### config.mk
export PLATFORM = asap7
export DESIGN_NAME = vga_timing_gen
export DESIGN_NICKNAME = d
export VERILOG_FILES = /design/src/rtl/vga_timing_pkg.sv /design/src/rtl/vga_axis_counter.sv /design/src/rtl/vga_timing_gen.sv
export SDC_FILE = /design/constraint.sdc
export NUM_CORES = 1
export LEC_CHECK = 0
export CORE_MARGIN = 2.5
export CORE_UTILIZATION = 50
export CORNER = BC
export CTS_CLUSTER_SIZE = 40
export DETAILED_ROUTE_END_ITERATION = 8
export DONT_BUFFER_PORTS = 1
export HOLD_SLACK_MARGIN = 12.0
export PLACE_DENSITY = 0.74
export RECOVER_POWER = 50
export SLEW_MARGIN = 15
export SYNTH_ARGS = -nofsm -noshare
export SYNTH_HDL_FRONTEND = slang
export SYNTH_SLANG_ARGS = --single-unit
export TNS_END_PERCENT = 5
### constraint.sdc
# times in ps, capacitances in fF
create_clock -name clk -period 260 [get_ports clk]
set_input_delay 65 -clock clk [delete_from_list [all_inputs] [get_ports clk]]
set_output_delay 65 -clock clk [all_outputs]
set_load 10 [all_outputs]
### src/rtl/vga_timing_pkg.sv
// Shared constants and helpers for the VGA raster timing generator.
// Defaults describe 640x480@60 with a 25.175 MHz-class pixel clock.
package vga_timing_pkg;

  // Horizontal geometry, in pixels
  localparam int DEF_H_ACTIVE = 640;
  localparam int DEF_H_FP     = 16;
  localparam int DEF_H_SYNC   = 96;
  localparam int DEF_H_BP     = 48;

  // Vertical geometry, in lines
  localparam int DEF_V_ACTIVE = 480;
  localparam int DEF_V_FP     = 10;
  localparam int DEF_V_SYNC   = 2;
  localparam int DEF_V_BP     = 33;

  localparam int DEF_CNT_W    = 10;

  // Sync polarity selectors (value = active level of the pulse)
  localparam int SYNC_ACTIVE_LOW  = 0;
  localparam int SYNC_ACTIVE_HIGH = 1;

  // Single-bit registered outputs, kept together so reset/hold is one assignment
  typedef struct packed {
    logic pix_ce;
    logic hsync;
    logic vsync;
    logic video_on;
    logic line_start;
    logic frame_start;
  } vga_flags_t;

  // Bits needed to hold 0..n-1; never less than 1 so a divide-by-1 still has a register
  function automatic int clog2_w(input int n);
    int w;
    w = 1;
    while ((1 << w) < n) w++;
    return w;
  endfunction

endpackage

### src/rtl/vga_axis_counter.sv
// One raster axis: wrapping position counter plus active/sync window decode.
// Used once for the horizontal (pixel) axis and once for the vertical (line) axis.
module vga_axis_counter
  import vga_timing_pkg::*;
#(
  parameter int ACTIVE = DEF_H_ACTIVE,
  parameter int FP     = DEF_H_FP,
  parameter int SYNC   = DEF_H_SYNC,
  parameter int BP     = DEF_H_BP,
  parameter int CNT_W  = DEF_CNT_W
) (
  input  logic             clk,
  input  logic             clr,
  input  logic             adv,
  output logic [CNT_W-1:0] cnt,
  output logic             wrap,
  output logic             in_sync,
  output logic             in_active
);

  localparam int TOTAL = ACTIVE + FP + SYNC + BP;

  localparam logic [CNT_W-1:0] LAST = CNT_W'(TOTAL - 1);

  // Window bounds one bit wider so an edge equal to 2**CNT_W still compares correctly
  localparam logic [CNT_W:0] ACT_END  = (CNT_W+1)'(ACTIVE);
  localparam logic [CNT_W:0] SYNC_LO  = (CNT_W+1)'(ACTIVE + FP);
  localparam logic [CNT_W:0] SYNC_HI  = (CNT_W+1)'(ACTIVE + FP + SYNC);

  logic [CNT_W:0] cnt_x;

  assign cnt_x     = {1'b0, cnt};
  assign wrap      = (cnt == LAST);
  assign in_active = (cnt_x < ACT_END);
  assign in_sync   = (cnt_x >= SYNC_LO) && (cnt_x < SYNC_HI);

  // Position: step on adv, return to 0 after the last position of the axis
  always_ff @(posedge clk or posedge clr) begin
    if (clr)      cnt <= '0;
    else if (adv) cnt <= wrap ? '0 : cnt + 1'b1;
  end

endmodule

### src/rtl/vga_timing_gen.sv
// Parametrised VGA raster timing generator.
// Produces registered sync, blanking, pixel coordinates and line/frame strobes,
// all updated on a pixel tick derived from clk by an integer divider.
// Optional feature: define VGA_TIMING_FRAME_CNT_EN to add a 16-bit frame counter
// output (frame_cnt) that counts frame_start pulses since reset.
module vga_timing_gen
  import vga_timing_pkg::*;
#(
  parameter int H_ACTIVE = DEF_H_ACTIVE,
  parameter int H_FP     = DEF_H_FP,
  parameter int H_SYNC   = DEF_H_SYNC,
  parameter int H_BP     = DEF_H_BP,
  parameter int V_ACTIVE = DEF_V_ACTIVE,
  parameter int V_FP     = DEF_V_FP,
  parameter int V_SYNC   = DEF_V_SYNC,
  parameter int V_BP     = DEF_V_BP,
  parameter int SYNC_POL = SYNC_ACTIVE_LOW,
  parameter int CLK_DIV  = 1,
  parameter int CNT_W    = DEF_CNT_W
) (
  input  logic             clk,
  input  logic             clr,
  input  logic             en,
  output logic             pix_ce,
  output logic             hsync,
  output logic             vsync,
  output logic             video_on,
  output logic [CNT_W-1:0] pixel_x,
  output logic [CNT_W-1:0] pixel_y,
  output logic             line_start,
  output logic             frame_start
`ifdef VGA_TIMING_FRAME_CNT_EN
  ,
  output logic [15:0]      frame_cnt
`endif
);

  localparam int H_TOTAL = H_ACTIVE + H_FP + H_SYNC + H_BP;
  localparam int V_TOTAL = V_ACTIVE + V_FP + V_SYNC + V_BP;
  localparam int DIV_W   = clog2_w(CLK_DIV);

  localparam logic SYNC_ON   = (SYNC_POL != 0);
  localparam logic SYNC_IDLE = ~SYNC_ON;

  localparam vga_flags_t FLAGS_RST = '{
    pix_ce:      1'b0,
    hsync:       SYNC_IDLE,
    vsync:       SYNC_IDLE,
    video_on:    1'b0,
    line_start:  1'b0,
    frame_start: 1'b0
  };

  // Reject geometries the counters cannot represent
  if (H_TOTAL > (64'd1 << CNT_W)) begin : g_bad_h
    $error("vga_timing_gen: H_TOTAL exceeds 2**CNT_W");
  end
  if (V_TOTAL > (64'd1 << CNT_W)) begin : g_bad_v
    $error("vga_timing_gen: V_TOTAL exceeds 2**CNT_W");
  end
  if (CLK_DIV < 1) begin : g_bad_div
    $error("vga_timing_gen: CLK_DIV must be >= 1");
  end

  localparam logic [DIV_W-1:0] DIV_LAST = DIV_W'(CLK_DIV - 1);

  logic [DIV_W-1:0] div;
  logic             tick;

  logic [CNT_W-1:0] hc, vc;
  logic             h_wrap, v_wrap;
  logic             h_sync, v_sync;
  logic             h_act, v_act;
  logic             v_adv;

  // line_q / origin_q: the position about to be presented is column 0 / the
  // frame origin. Derived from the wrap of the previous tick so no wide
  // compare against zero is needed.
  logic             line_q, origin_q;

  vga_flags_t       flags_q;
  logic [CNT_W-1:0] px_q, py_q;

  assign tick  = en && (div == DIV_LAST);
  assign v_adv = tick && h_wrap;

  // Pixel-clock divider: free-runs while enabled, restarts after each tick
  always_ff @(posedge clk or posedge clr) begin
    if (clr)     div <= '0;
    else if (en) div <= tick ? '0 : div + 1'b1;
  end

  vga_axis_counter #(
    .ACTIVE (H_ACTIVE),
    .FP     (H_FP),
    .SYNC   (H_SYNC),
    .BP     (H_BP),
    .CNT_W  (CNT_W)
  ) u_h_axis (
    .clk       (clk),
    .clr       (clr),
    .adv       (tick),
    .cnt       (hc),
    .wrap      (h_wrap),
    .in_sync   (h_sync),
    .in_active (h_act)
  );

  vga_axis_counter #(
    .ACTIVE (V_ACTIVE),
    .FP     (V_FP),
    .SYNC   (V_SYNC),
    .BP     (V_BP),
    .CNT_W  (CNT_W)
  ) u_v_axis (
    .clk       (clk),
    .clr       (clr),
    .adv       (v_adv),
    .cnt       (vc),
    .wrap      (v_wrap),
    .in_sync   (v_sync),
    .in_active (v_act)
  );

  // Track whether the next presented position starts a line / a frame
  always_ff @(posedge clk or posedge clr) begin
    if (clr) begin
      line_q   <= 1'b1;
      origin_q <= 1'b1;
    end else if (tick) begin
      line_q   <= h_wrap;
      origin_q <= h_wrap && v_wrap;
    end
  end

  // Output register: capture decode of (hc,vc) on tick; strobes last one clk
  always_ff @(posedge clk or posedge clr) begin
    if (clr) begin
      flags_q <= FLAGS_RST;
      px_q    <= '0;
      py_q    <= '0;
    end else if (tick) begin
      flags_q.pix_ce      <= 1'b1;
      flags_q.hsync       <= h_sync ? SYNC_ON : SYNC_IDLE;
      flags_q.vsync       <= v_sync ? SYNC_ON : SYNC_IDLE;
      flags_q.video_on    <= h_act && v_act;
      flags_q.line_start  <= line_q;
      flags_q.frame_start <= origin_q;
      px_q                <= hc;
      py_q                <= vc;
    end else begin
      flags_q.pix_ce      <= 1'b0;
      flags_q.line_start  <= 1'b0;
      flags_q.frame_start <= 1'b0;
    end
  end

  assign pix_ce      = flags_q.pix_ce;
  assign hsync       = flags_q.hsync;
  assign vsync       = flags_q.vsync;
  assign video_on    = flags_q.video_on;
  assign line_start  = flags_q.line_start;
  assign frame_start = flags_q.frame_start;
  assign pixel_x     = px_q;
  assign pixel_y     = py_q;

`ifdef VGA_TIMING_FRAME_CNT_EN
  // Frames presented since reset; bumps on the same edge that raises frame_start
  always_ff @(posedge clk or posedge clr) begin
    if (clr)                   frame_cnt <= '0;
    else if (tick && origin_q) frame_cnt <= frame_cnt + 16'd1;
  end
`endif

endmodule

# [After elaboration in Yosys (flattened, before gate mapping)]
# Cells that the tools add are included.
# W data, S select, Z words.
[totals] reg_bits=49 inputBits=3 word_cells=38
[classes] add_sub_neg=3 n_lt_le_gt_ge=6 n_eq_ne=2 muxes=7 bitwise=1 n_reduce_logical=6
[op_table] op="$add A10 B1 Y10 const B" count=2
[op_table] op="$eq A10 B10 Y1 const B" count=2
[op_table] op="$lt A10 B10 Y1 const B" count=2
[op_table] op="$lt A10 B9 Y1 const B" count=2
[op_table] op="$mux W10" count=2
[op_table] op="$ge A10 B10 Y1 const B" count=1
[op_table] op="$ge A10 B9 Y1 const B" count=1
[op_table] op="$logic_and A1 B1 Y1" count=6
[op_table] op="$mux W1" count=4
[op_table] op="$mux W2" count=1
[op_table] op="$add A1 B1 Y1 const B" count=1
[op_table] op="$not A1 Y1" count=1

# [Longest topological paths before layout]
# Gate-level depths: netlist of run 1.
[logic_depth] word_depth=3 ltp_mapped=6 mapped_depth_nobuf=4

# [Hierarchy]
# From an unflattened synthesis of run 1, not the netlist that was laid out.
[hier_totals] cells_unflattened=238 area_unflattened_um2=35.284
[modules_own_cells] mod="vga_timing_gen" instances=1 cells_per_inst=121 area_each_um2=18.619
[modules_own_cells] mod="vga_axis_counter at u_v_axis" instances=1 cells_per_inst=60 area_each_um2=8.471
[modules_own_cells] mod="vga_axis_counter at u_h_axis" instances=1 cells_per_inst=57 area_each_um2=8.194

# [Least setup slack after synthesis of run 1]
# Ideal clock, no wire load.
[synth_path] kind="reg-to-reg" startpoint="register u_h_axis.cnt[8]" endpoint="register u_v_axis.cnt[7]" setup_ps=14.7 t_arrival_ps=201.1 setup_slack_ps=44.2 stages_incl_launch_ff=7 path_buffers=2 period_less_slack_ps=215.8 cell_sequence="DFFASRHQNx1 > BUFx6f > OR4x2 > OR4x2 > BUFx6f > OR4x2 > XOR2x2"
[synth_between] elab_chain_len=2
[synth_lines] element="start: declaration" line="vga_axis_counter.sv:15" rtl="output logic [CNT_W-1:0] cnt,"
[synth_lines] element="start signal: assignment" line="vga_axis_counter.sv:40" rtl="else if (adv) cnt <= wrap ? '0 : cnt + 1'b1;"
[synth_lines] element="$eq A10 B10 Y1" line="vga_axis_counter.sv:33" rtl="assign wrap = (cnt == LAST);"
[synth_lines] element="$logic_and A1 B1 Y1" line="vga_timing_gen.sv:85" rtl="assign v_adv = tick && h_wrap;"
[synth_lines] element="end signal: assignment" line="vga_axis_counter.sv:40"
[synth_lines] element="end: declaration" line="vga_axis_counter.sv:15"
# Every way passes these cells.
# A chain may end at the register's enable or synchronous reset.

# [Final worst setup path of run 1]
[layout_path] startpoint="register u_h_axis.cnt[3]" endpoint="register u_v_axis.cnt[8]"
# The elaborated chain is that of the path after synthesis.

==> results of run 1 <==
## how the worst min path moves through the flow
stage	depth (start not counted)	slack, ps	endpoint
floorplan	1	38	pixel_y[9]$_DFFE_PP0P_
CTS	1	13	div$_DFFE_PP0P_
global placement	1	39	line_q$_DFFE_PP1P_
global route	1	20	pixel_y[4]$_DFFE_PP0P_
detailed placement	1	40	pixel_y[9]$_DFFE_PP0P_
finish	1	20	pixel_y[4]$_DFFE_PP0P_
## per-layer routing
metal,GRT usage,wire length (um)
M2,0.08908,218
M3,0.07665,270
M4,0.01731,65
M5,0.01266,20
M6,0,0
M7,0,0
## synthesized netlist by cell type, types with 3 or more instances
cell type / n
NOR2x1_ASAP7_75t_R: 6
INVx1_ASAP7_75t_R: 38
OA21x2_ASAP7_75t_R: 22
OAI21x1_ASAP7_75t_R: 6
OR5x1_ASAP7_75t_R: 4
BUFx6f_ASAP7_75t_R: 4
BUFx2_ASAP7_75t_R: 8
XNOR2x2_ASAP7_75t_R: 6
OR3x1_ASAP7_75t_R: 9
OR4x2_ASAP7_75t_R: 4
OR2x2_ASAP7_75t_R: 4
OR4x1_ASAP7_75t_R: 4
NOR3x1_ASAP7_75t_R: 3
DFFASRHQNx1_ASAP7_75t_R: 49
XOR2x2_ASAP7_75t_R: 6
NAND2x1_ASAP7_75t_R: 21
AND3x1_ASAP7_75t_R: 5
AND2x2_ASAP7_75t_R: 4
## cell usage in the layout, fill, tap and decap left out, types with 5 or more instances in the layout
master / instances
OA21x2_ASAP7_75t_R: 22
XNOR2x2_ASAP7_75t_R: 6
OAI21x1_ASAP7_75t_R: 6
DFFASRHQNx1_ASAP7_75t_R: 49
INVx1_ASAP7_75t_R: 38
NOR2x1_ASAP7_75t_R: 6
XOR2x2_ASAP7_75t_R: 6
BUFx2_ASAP7_75t_R: 11
BUFx3_ASAP7_75t_R: 5
TIEHIx1_ASAP7_75t_R: 49
NAND2x1_ASAP7_75t_R: 21
OR3x1_ASAP7_75t_R: 9
AND3x1_ASAP7_75t_R: 5
## power by group through the flow
stage                     sequential [mW]  combinational [mW]  clock (mW)
after global routing                0.409               0.407       0.149
after floorplan                     0.388               0.407           0
final                               0.405               0.391       0.141
after global placement              0.413               0.391           0
after detailed placement            0.413               0.395           0
after CTS                           0.405               0.396       0.144
## worst max-delay path: cells and delay by family, from the launching register on
kind / cells / cell delay [ps]
simple gates: 3 / 128
xor+xnor: 1 / 25
flops: 1 / 59
## area by class of cell
cell class,count,area share
inverter,38,0.04266
multi-input combinational,122,0.3409
tie,49,0.05501
clock inverter,1,0.001871
clock buffer,6,0.01534
tap,60,0.04491
timing repair buffer,11,0.02246
sequential,49,0.4768
## registers in the layout (all words and copies together), names as in the netlist
name,flops
pix_ce,1
hsync,1
video_on,1
div,1
line_q,1
frame_start,1
vsync,1
u_h_axis.cnt,10
pixel_y,10
u_v_axis.cnt,10
pixel_x,10
line_start,1
origin_q,1
## cell families after synthesis
family                 Yosys count
flip-flops                      49
AND/OR/NAND/NOR                 74
AO/OA/AOI/OAI                   36
other                            1
XOR/XNOR                        12
buffers and inverters           52
==> results by stage, run 1 <==
Outcome:
- The run finished with clean final reports.

STA:
- In the final timing run, aggregate negative setup slack is 0 ps.
- Setup violations remaining at the end of the flow were counted as 0.
- Setup repair after global routing left no endpoint under its margin.
- At the pin with the least slew margin, the transition time is 80.33 ps.
- Headroom to the max-slew limit came out at 0.7490.
- The smallest hold slack is 19.68 ps.
- On the final layout, the worst clock skew is 5.085 ps.
- The achievable clock frequency is 4.415 GHz.
- The number of max-slew violations in the final report is 0.
- The count of final hold-check violations is 0.
- The least setup slack across all paths after layout is 33.48 ps.
- The final critical-path share of the clock period is 0.8713.
- The post-layout minimum cycle time is 226.5 ps.

Die:
- The top-level port count is 29.
- The number of rows in the core area is 30.
- The total area inside the core boundary comes to 67.36 um2.
- The die is 13.36 um wide.
- The floorplan step set the die height to 13.36 um.
- The floorplan step defined a die boundary enclosing 178.4 um2.
- For this configuration, the core starts out at a cell density of 0.5182.

Cells and area:
- The post-layout utilization of the core is 0.5784.
- The final non-filler cell total is 336.
- The count of nets after finishing is 279.
- The count of filler cells inserted in the layout is 360.
- Of the cells placed in the final design, the portion with a size suffix greater than 1 is 0.2645.
- The count of antenna diodes in the layout is 0.
- The area added between synthesis and finish is 11.61%.
- The area used by sequential logic in the layout is 18.57 um2.
- The multi-input combinational cells in the finished layout cover a total of 13.28 um2.
- The area of all placed cells without fillers is 38.96 um2.

Clocking:
- The maximum level of the CTS H-tree is 2.
- The clock edge transition at the registers on the reported setup and hold paths is 31 ps.
- The total setup buffers inserted after CTS is 0.
- Clock latency on the worst-skew pair, taken at its later pin, is 41 ps.
- Gates resized during post-CTS repair numbered 0.
- The number of buffers inserted by hold repair at cts is 0.
- In this run the deepest clock path goes through 2 buffers.
- TritonCTS built the clock tree.
- The tree built by TritonCTS fans out to 49 sinks.
- The total CTS buffers is 5.
- The clock tree root buffer cell is BUFx2_ASAP7_75t_R.

Power and ir drop:
- The switching power as a share of total power is 0.4258.
- The internal power of the cells totals 537.8 uW.
- The maximum ir drop on the vdd rail is 5467 uV.
- For this design the static power due to leakage is 18.37 nW.
- The share of total power dissipated in sequential elements is 0.432.
- Dividing total power by cell area gives a power density of 24040 nW/um2.
- The net switching power is 398.8 uW.
- The total power draw is 936.6 uW.
- The fraction of power consumed by combinational cells is 0.418.
- The share of power burned in the clock network is 0.150.

Worst setup path:
- The worst setup path is captured at a register.
- The class of the most critical setup path is register to register.
- The cell that appears most often on the critical path is OR4x2_ASAP7_75t_R.
- The critical path required time is 289 ps.
- The number of cells on the worst reg-to-reg path is 4.
- In this run the worst setup path begins at u_h_axis.cnt[3]$_DFFE_PP0P_.
- The endpoint of the worst-slack reg-to-reg timing path is u_v_axis.cnt[8]$_DFFE_PP0P_.
- The capture point of the worst path is u_v_axis.cnt[8]$_DFFE_PP0P_.
- The highest-delay cell along the critical path is DFFASRHQNx1_ASAP7_75t_R.
- At the worst endpoint, the arrival time is 255 ps.
- The source of the worst register-to-register timing path is u_h_axis.cnt[3]$_DFFE_PP0P_.
- The signal on the critical path passes through OR4x2 > OR4x2 > OR5x1 > XOR2x2.
- The setup slack of the worst register-to-register path is 33 ps.
- The maximum single-stage delay on the critical path is 59 ps.
- The largest fanout of any net on the critical path is 13.
- STA classifies the critical path startpoint as a register.

Route:
- The first detailed-routing pass ran for 4 iterations.
- The post-route DRC violation count is 0.
- The routed layout has 2063 vias.
- Dividing the detail-routed wire length by the instance count gives 1.708 um.
- The first-iteration detailed-routing DRC count is 57.
- Summed over all layers, the routed wires come to 574 um.
- The count of nets left with antenna violations once routing finished came out at 0.
- Dividing the detail-routed via count by the number of cells gives 6.140.

Logic synthesis:
- The synthesized-area fraction occupied by ao, oa, aoi and oai cells is 0.1170.
- Of the total synthesized cell area, the portion taken by XOR and XNOR cells is 0.05514.
- The top-area cell type share of the netlist area is 0.5322.
- The post-synthesis average cell area is 0.1558 um2.
- Sorting the synthesized cells by area gives the leading types as DFFASRHQNx1_ASAP7_75t_R 53%, OA21x2_ASAP7_75t_R 6.4%, NAND2x1_ASAP7_75t_R 5.3%, INVx1_ASAP7_75t_R 4.8%, XNOR2x2_ASAP7_75t_R 2.8%.
- The number of standard cells after synthesis is 224.
- The simple logic cell fraction of the synthesized area is 0.2084.
- In the synthesized netlist the async set-or-reset flop fraction comes to 1.000.
- The biggest area contributor in the post-synthesis netlist is DFFASRHQNx1_ASAP7_75t_R.
- For this run, the register share of the synthesized area comes to 0.5322.
- Of the total synthesized cell area, the portion taken by full adders, half adders and majority gates is 0.
- In this run, distinct cell masters in the synthesized netlist total 33.
- The flip-flop and latch count after synthesis is 49.
- The number of synthesis warnings is 1.
- The largest family of logic cells by synthesized area is simple AND/OR/NAND/NOR gates.
- The mapped cell area is 34.91 um2.
- The most frequently used flop master after synthesis is DFFASRHQNx1_ASAP7_75t_R.

GRT:
- The largest net degree at the start of global routing is 31.
- Across every metal layer, demand over resource in global routing totals 0.04013.
- The first global-routing pass estimated 938 um of wire.
- The number of global-route vias before repair is 1869.
- The remaining global-route overflow is 0.

Placed design:
- During placement, the flow inserted port buffers numbering 0.
- The HPWL reported at the end of detailed placement is 457.7 um.
- The total instance count after detailed placement is 328.
- The pre-CTS setup slack is 38.99 ps.
- The placed instances occupy a cell area of 38.40 um2.
- The final weighted congestion of routability-driven global placement is 0.5294.

Run:
- The count of maximum capacitance violations is 0.

Min path:
- The worst hold path belongs to the class input port to async pin.
Power figures use the tool's default switching activity.
==> inputs of run 2 (changes only) <==
--- a/config.mk
+++ b/config.mk
@@ -11,9 +11,7 @@
 export CTS_CLUSTER_SIZE = 40
 export DETAILED_ROUTE_END_ITERATION = 8
 export DONT_BUFFER_PORTS = 1
-export HOLD_SLACK_MARGIN = 12.0
 export PLACE_DENSITY = 0.74
-export RECOVER_POWER = 50
 export SLEW_MARGIN = 15
 export SYNTH_ARGS = -nofsm -noshare
 export SYNTH_HDL_FRONTEND = slang
==> run 2 against run 1 <==
Critical path depth unchanged. First-iteration DRC count is 14% lower. Die area is the same. Core utilization is 0.17 points higher. Clock-buffer cell count did not move. Clock skew down 0.18 ps. Largest power group unchanged. Critical endpoint unchanged. Register-to-register slack about the same. Setup slack gained 0.19 ps. Clock power barely moved.
==> results by stage, run 2 (synthesis gave the netlist of run 1 again) <==
GRT:
- The number of global-route vias before repair is 1869.
- Entering global routing, the biggest net connects 31 pins.
- Across every metal layer, demand over resource in global routing totals 0.04013.
- The first-pass GRT wire length is 938 um.
- Global routing finished with a remaining overflow of 0.

Clocking:
- The root buffer cell chosen for the clock tree is BUFx2_ASAP7_75t_R.
- The total CTS buffers is 5.
- TritonCTS built the clock tree.
- CTS saw 49 sinks.
- The number of buffers on the longest clock path is 2.
- Post-CTS repair changed the size of 0 cells.
- CTS built an H-tree with a depth of 2.
- The clock edge transition at the registers on the reported setup and hold paths is 31 ps.
- Once the clock tree was built, the setup fixing pass inserted 0 buffers.
- The number of buffers inserted by hold repair at cts is 0.
- The insertion delay to the later sink of the worst-skew pair is 41 ps.

Cells and area:
- The footprint of the multi-input gates is 13.28 um2.
- The fraction of final layout cells with drive strength greater than 1 is 0.2618.
- The finished layout holds 335 standard cells, fillers aside.
- The area of all placed cells without fillers is 39.07 um2.
- The area used by sequential logic in the layout is 18.57 um2.
- The repair_antennas step left the layout with diodes totalling 0.
- The area added between synthesis and finish is 11.94%.
- The count of nets after finishing is 278.
- The count of filler cells inserted in the layout is 354.
- In the layout the commonest cells are 49 x DFFASRHQNx1_ASAP7_75t_R, 49 x TIEHIx1_ASAP7_75t_R, 38 x INVx1_ASAP7_75t_R.

Worst setup path:
- The source of the worst register-to-register timing path is u_h_axis.cnt[3]$_DFFE_PP0P_.
- The critical path required time is 289 ps.
- At the worst endpoint, the arrival time is 255 ps.
- The critical path is of the register to register type.
- The largest fanout of any net on the critical path is 13.
- The endpoint type of the worst setup path is a register.
- The origin of the worst setup path is u_h_axis.cnt[3]$_DFFE_PP0P_.
- The worst setup path is launched from a register.

Placed design:
- The final weighted congestion of routability-driven global placement is 0.5294.
- The count of buffers added on input and output ports is 0.
- The total placed instance area is 38.40 um2.
- The wire-length estimate of the detail-placed layout is 457.7 um.
- The number of placed instances, taps included, is 328.

Run:
- The count of maximum capacitance violations is 0.

STA:
- At the pin with the least slew margin, the transition time is 80.19 ps.
- The count of final setup violators is 0.
- Dividing the final minimum period by the clock period gives 0.8705.
- Counting I/O delays and the setup requirement, the final critical path takes 226.3 ps.
- The clock tree skew after final layout is 4.905 ps.
- Setup repair after global routing left no endpoint under its margin.
- The headroom to the max-slew limit is 0.7494.
- Derived from the worst setup path, the maximum achievable clock frequency is 4.418 GHz.
- Adding up every negative setup slack in the final design gives 0 ps.
- The number of max-slew violations in the final report was 0.
- The count of final hold-check violations is 0.

Power and ir drop:
- In this run the power density over the cells is 24010 nW/um2.
- The maximum ir drop on the vdd rail is 5471 uV.
- The reported leakage power is 18.57 nW.
- The total power draw is 938.1 uW.

Route:
- Wires add up to 578 um.
- Before antenna repair, the detailed router went through 4 iterations.
- In the routed design, unresolved DRC markers number 0.
- The first routing iteration left 49 violations.
- The number of nets with antenna violations after detailed routing is 0.
- The routed length per instance is 1.725 um.
- The routed layout has 2073 vias.
- The detailed router put a total of 212 um of wire on M2.
- Using the TritonRoute via totals, the vias-per-cell ratio works out to 6.188.
- In the detailed route, the total length drawn on M4 is 70 um.
- The routed length on M3 is 273 um.

Outcome:
- The run finished with clean final reports.

Die:
- Pin placement for this block handled 29 I/O pins.
- The floorplan step defined a die boundary enclosing 178.4 um2.
- The effective utilization at floorplan is 0.5182.
- The number of rows in the core area is 30.
- After floorplanning, the core was sized to cover 67.36 um2.
- The die is 13.36 um tall.
- The die is 13.36 um wide.

Min path:
- The path class of the lowest-slack min-delay path is input port to register.
- The startpoint of the tightest hold check path is en.
-- run 2: final cells by class --
| cell class | count | area share |
|---|---|---|
| flip-flops and latches | 49 | 0.4754 |
| clock buffers | 6 | 0.01530 |
| clock inverters | 1 | 0.001866 |
| well taps | 60 | 0.04478 |
| repair buffers | 10 | 0.02537 |
| tie cells | 49 | 0.05485 |
| multi-input cells | 122 | 0.3399 |
| inverters | 38 | 0.04254 |
-- run 2: worst paths after layout --
| path | cells past startpoint | endpoint | slack, ps |
|---|---|---|---|
| setup reg to reg | 4 | u_v_axis.cnt[8]$_DFFE_PP0P_ | 34 |
| min in group asynchronous | 1 | pixel_y[4]$_DFFE_PP0P_ | 22 |
| hold reg to reg | 1 | pixel_y[9]$_DFFE_PP0P_ | 40 |
| max in group asynchronous | 2 | origin_q$_DFFE_PP1P_ | 173 |
| hold / removal | 1 | div$_DFFE_PP0P_ | 14 |
| setup / recovery | 4 | u_v_axis.cnt[8]$_DFFE_PP0P_ | 34 |
-- run 2: power by group --
| group | internal (mW) | switching, mW | leakage (nW) |
|---|---|---|---|
| Combinational | 0.144 | 0.249 | 12.3 |
| Sequential | 0.341 | 0.0641 | 5.76 |
| Clock | 0.0547 | 0.0863 | 0.495 |
-- run 2: per-layer routing --
| layer | vias up | share of wire | track usage |
|---|---|---|---|
| M1 | 770 | - | - |
| M2 | 1169 | 0.37 | 0.08908 |
| M3 | 117 | 0.47 | 0.07665 |
| M4 | 17 | 0.12 | 0.01731 |
| M5 | 0 | 0.035 | 0.01266 |
| M6 | 0 | 0 | 0 |
| M7 | - | 0 | 0 |
-- run 2: per-stage QoR --
step	util	hold slack [ps]	setup slack (ps)
final	0.5801	13.71	33.66
after global routing	0.5801	10.98	30.36
after CTS	0.5801	13.24	34.60
after detailed placement	0.5701	39.91	38.99
after global placement	0.5701	39.30	41.48
after floorplan	-	38.14	44.20
-- run 2: critical path, stage by stage, from the launching register on --
cell                     delay [ps]
DFFASRHQNx1_ASAP7_75t_R          60
OR4x2_ASAP7_75t_R                41
OR4x2_ASAP7_75t_R                49
OR5x1_ASAP7_75t_R                38
XOR2x2_ASAP7_75t_R               25
==> inputs of run 3 (changes only) <==
--- a/config.mk
+++ b/config.mk
@@ -5,6 +5,7 @@
 export SDC_FILE = /design/constraint.sdc
 export NUM_CORES = 1
 export LEC_CHECK = 0
+export ABC_AREA = 1
 export CORE_MARGIN = 2.5
 export CORE_UTILIZATION = 50
 export CORNER = BC
@@ -12,6 +13,7 @@
 export DETAILED_ROUTE_END_ITERATION = 8
 export DONT_BUFFER_PORTS = 1
 export PLACE_DENSITY = 0.74
+export SKIP_LAST_GASP = 1
 export SLEW_MARGIN = 15
 export SYNTH_ARGS = -nofsm -noshare
 export SYNTH_HDL_FRONTEND = slang
==> run 3 against run 2 <==
Sequential power decreased by 8.6%. Non-clock buffer count decreased by 6. Via count increased by 3.8%. Core utilization increased by 0.30 points. Sequential share of layout area decreased by 3.5 points. First-iteration DRC count decreased by 24%. Critical path depth increased by 2. Cell area increased by 7.9%. Clock power increased by 9%. Register-to-register slack improved by 27 ps. Clock skew decreased by 0.27 ps. Setup slack improved by 27 ps. Largest cell class unchanged. Highest routed layer unchanged.
==> results by stage, run 3 <==
Run:
- The count of maximum capacitance violations is 0.

Clocking:
- No sink is reached through more buffers than the 2 on the longest clock path.
- In this run, post-CTS repair resized a total of 0 instances.
- The H-tree was split into 2 levels.
- The total CTS buffers is 5.
- In this run the post-CTS setup repair buffer count came out at 0.
- The insertion delay to the later sink of the worst-skew pair is 42 ps.
- Buffers inserted to repair hold after CTS numbered 0.
- The clock net in this run drives a total of 49 sinks.
- After clock tree synthesis, the clock-pin slew on the worst setup and hold paths is 34 ps.
- The clock tree root buffer cell is BUFx2_ASAP7_75t_R.
- The CTS tree is built.

Die:
- During I/O placement, the number of pins put on the boundary was 29.
- For this configuration, the core starts out at a cell density of 0.5248.
- The core region is 72.32 um2.
- The die covers 188.0 um2.
- The floorplan step set the die width to 13.71 um.
- The number of rows in the core area is 31.
- The die height is 13.71 um.

Cells and area:
- The final layout contains 309 nets.
- The top cell types in the final layout, fill and taps aside, are 49 x DFFASRHQNx1_ASAP7_75t_R, 49 x TIEHIx1_ASAP7_75t_R, 46 x INVx1_ASAP7_75t_R.
- Compared with the post-synthesis result, the final layout area differs by 11.10%.
- 0 antenna diodes ended up in the layout.
- The fraction of final layout cells with drive strength greater than 1 is 0.1564.

Route:
- The number of iterations in the first detailed-routing pass is 2.
- The routed layout has 2151 vias.
- The routed length per instance is 1.648 um.
- The post-route DRC violation count is 0.
- The sum of routed wire length over all layers is 608 um.
- The ratio of routed vias to standard cells is 5.829.
- In this run the remaining antenna-violating nets after routing total 0.
- The first-iteration detailed-routing DRC count is 37.

STA:
- The count of final hold-check violations is 0.
- Setup violations remaining at the end of the flow were counted as 0.
- Setup repair after global routing left no endpoint under its margin.
- The slew at the pin closest to its max-slew limit is 116.2 ps.
- For the final database, setup skew stands at 4.638 ps.
- The clock period could shrink to 199.3 ps.
- Summed over all failing endpoints, the final setup total negative slack is 0 ps.
- The least setup slack across all paths after layout is 60.71 ps.
- The headroom to the max-slew limit is 0.6367.
- The achievable clock frequency is 5.018 GHz.
- The final critical-path share of the clock period is 0.7665.
- The number of max-slew violations in the final report is 0.

Logic synthesis:
- The dominant cell by count in the synthesized netlist is DFFASRHQNx1_ASAP7_75t_R.
- The flip-flop and latch count after synthesis is 49.
- In the synthesized netlist, the cells that appear most often are 49 x DFFASRHQNx1_ASAP7_75t_R, 46 x INVx1_ASAP7_75t_R, 35 x NOR2x1_ASAP7_75t_R, 24 x AO21x1_ASAP7_75t_R, 18 x NAND2x1_ASAP7_75t_R.
- By area, the combinational part of the netlist is dominated by simple AND/OR/NAND/NOR gates.
- In the synthesized netlist the dominant register cell turns out to be DFFASRHQNx1_ASAP7_75t_R.
- In the post-synthesis netlist, the biggest area contributors are DFFASRHQNx1_ASAP7_75t_R 49%, NOR2x1_ASAP7_75t_R 8.1%, AO21x1_ASAP7_75t_R 5.5%, INVx1_ASAP7_75t_R 5.3%, OAI21x1_ASAP7_75t_R 4.3%.
- The adder-cell share of the synthesized area is 0.
- The post-synthesis share of cell area spent on xor and xnor gates is 0.04226.
- The synthesized-area fraction occupied by ao, oa, aoi and oai cells is 0.1299.
- In the synthesized netlist, the number of instances is 255.
- The number of synthesis warnings is 1.
- The sequential element share of the synthesized area is 0.4894.
- The post-synthesis average cell area is 0.1488 um2.
- The fraction of registers with async set/reset is 1.000.
- The simple logic cell fraction of the synthesized area is 0.2536.
- The top-area cell type share of the netlist area is 0.4894.
- Counting distinct cell types in the post-synthesis netlist gives 31.
- The largest area contributor in the netlist is DFFASRHQNx1_ASAP7_75t_R.
- The mapped cell area is 37.95 um2.

GRT:
- For this run, global-route usage on M4 was measured as 0.02042.
- The number of global-route vias before repair is 2064.
- For this run, global-route usage on M2 was measured as 0.09290.
- For this run, global-route usage on M3 was measured as 0.07742.
- The remaining global-route overflow is 0.
- Entering global routing, the biggest net connects 28 pins.
- The first global-routing pass estimated 1031 um of wire.
- The layer flagged by global routing as most heavily used is M2.
- Across every metal layer, demand over resource in global routing totals 0.04119.

Worst setup path:
- The maximum single-stage delay on the critical path is 55 ps.
- STA classifies the critical path startpoint as a register.
- The largest fanout of any net on the critical path is 17.
- The most frequent cell on the critical path is NAND2x1_ASAP7_75t_R.
- Among cell families on the critical path, the largest total delay comes from simple AND/OR/NAND/NOR gates.
- The buffer and inverter count on the worst path is 2.
- The slowest stage of the critical path is the DFFASRHQNx1_ASAP7_75t_R cell.
- The class of the most critical setup path is register to register.
- The worst endpoint data arrival time is 228 ps.
- Data on the critical path is required at its endpoint by 288 ps.
- Traced cell by cell, the critical path runs through AND2x4 > INVx6 > NOR3x2 > INVx5 > NAND2x1 > NAND2x1.
- The endpoint type of the worst setup path is a register.

Outcome:
- The run finished with clean final reports.

Placed design:
- The count of buffers added on input and output ports is 0.
- Timing analysis after detailed placement gives a worst setup slack of 57.99 ps.
- Routability-driven placement finished with a final weighted congestion of 0.5230.
- The HPWL after detailed placement is 483.6 um.

Power and ir drop:
- The power density normalized to cell area is 20020 nW/um2.
- The maximum ir drop on the vdd rail is 4639 uV.
- In this run the static leakage power is 19.61 nW.

Min path:
- In this run the worst hold path is classified as input port to register.
-- run 3: changes by cell type after synthesis, moves of 8 or more --
cell	previous run	this run
AO21x1_ASAP7_75t_R	1	24
OA21x2_ASAP7_75t_R	22	2
NOR2x1_ASAP7_75t_R	6	35
OAI21x1_ASAP7_75t_R	6	14
INVx1_ASAP7_75t_R	38	46
OR3x1_ASAP7_75t_R	9	1
-- run 3: report_power, final --
part / switching (mW) / internal [mW] / leakage [nW]
combinational: 0.219 / 0.101 / 13.4
clock: 0.0954 / 0.0589 / 0.593
sequential: 0.0646 / 0.305 / 5.58
-- run 3: per-stage QoR --
stage / instance area [um2] / utilization / hold slack (ps) / power (mW) / instances
after floorplan: 40.05 / - / 37.94 / 0.6729 / 303
after global routing: 42.17 / 0.5831 / 9.183 / 0.8737 / 369
after global placement: 41.38 / 0.5722 / 39.68 / 0.6951 / 361
after detailed placement: 41.38 / 0.5722 / 39.79 / 0.7005 / 361
after CTS: 42.17 / 0.5831 / 11.46 / 0.8512 / 369
final: 42.17 / 0.5831 / 12.46 / 0.8443 / 369
-- run 3: cell families (layout without fill, tap and decap cells) --
group / Yosys count / after routing
compound gates: 48 / 48
xor+xnor: 10 / 10
buf+inv: 57 / 61
flops: 49 / 49
other cells: 1 / 49
simple gates: 90 / 90
-- run 3: path summary, 6_finish.rpt --
check / startpoint / end / slack [ps] / cells past startpoint
worst max register to register: div$_DFFE_PP0P_ / u_v_axis.cnt[8]$_DFFE_PP0P_ / 61 / 6
min in group asynchronous: clr / pixel_y[0]$_DFFE_PP0P_ / 31 / 1
worst min-delay path: en / div$_DFFE_PP0P_ / 12 / 1
worst min register to register: line_q$_DFFE_PP1P_ / line_q$_DFFE_PP1P_ / 40 / 1
worst max-delay path: div$_DFFE_PP0P_ / u_v_axis.cnt[8]$_DFFE_PP0P_ / 61 / 6
max in group asynchronous: clr / pixel_y[7]$_DFFE_PP0P_ / 160 / 2
-- run 3: metal layers --
layer / share of wire / vias to the layer above / routed length [um]
M3: 0.46 / 109 / 280
M7: 0 / - / 0
M2: 0.40 / 1199 / 242
M5: 0.015 / 0 / 9
M1: - / 830 / -
M4: 0.12 / 13 / 75
M6: 0 / 0 / 0
-- run 3: worst reg2reg max path: stages, from the launching register on --
cell and delay, ps:
DFFASRHQNx1_ASAP7_75t_R 55, AND2x4_ASAP7_75t_R 29, INVx6_ASAP7_75t_R 19, NOR3x2_ASAP7_75t_R 34, INVx5_ASAP7_75t_R 26, NAND2x1_ASAP7_75t_R 13
NAND2x1_ASAP7_75t_R 10
-- run 3: cell type report --
type	count	area, um2
timing repair buffer	4	0.3499
tap	62	1.808
clock buffer	6	0.5978
sequential	49	18.57
tie	49	2.143
clock inverter	2	0.1895
inverter	49	2.347
fill	392	30.15
multi-input combinational	148	16.15
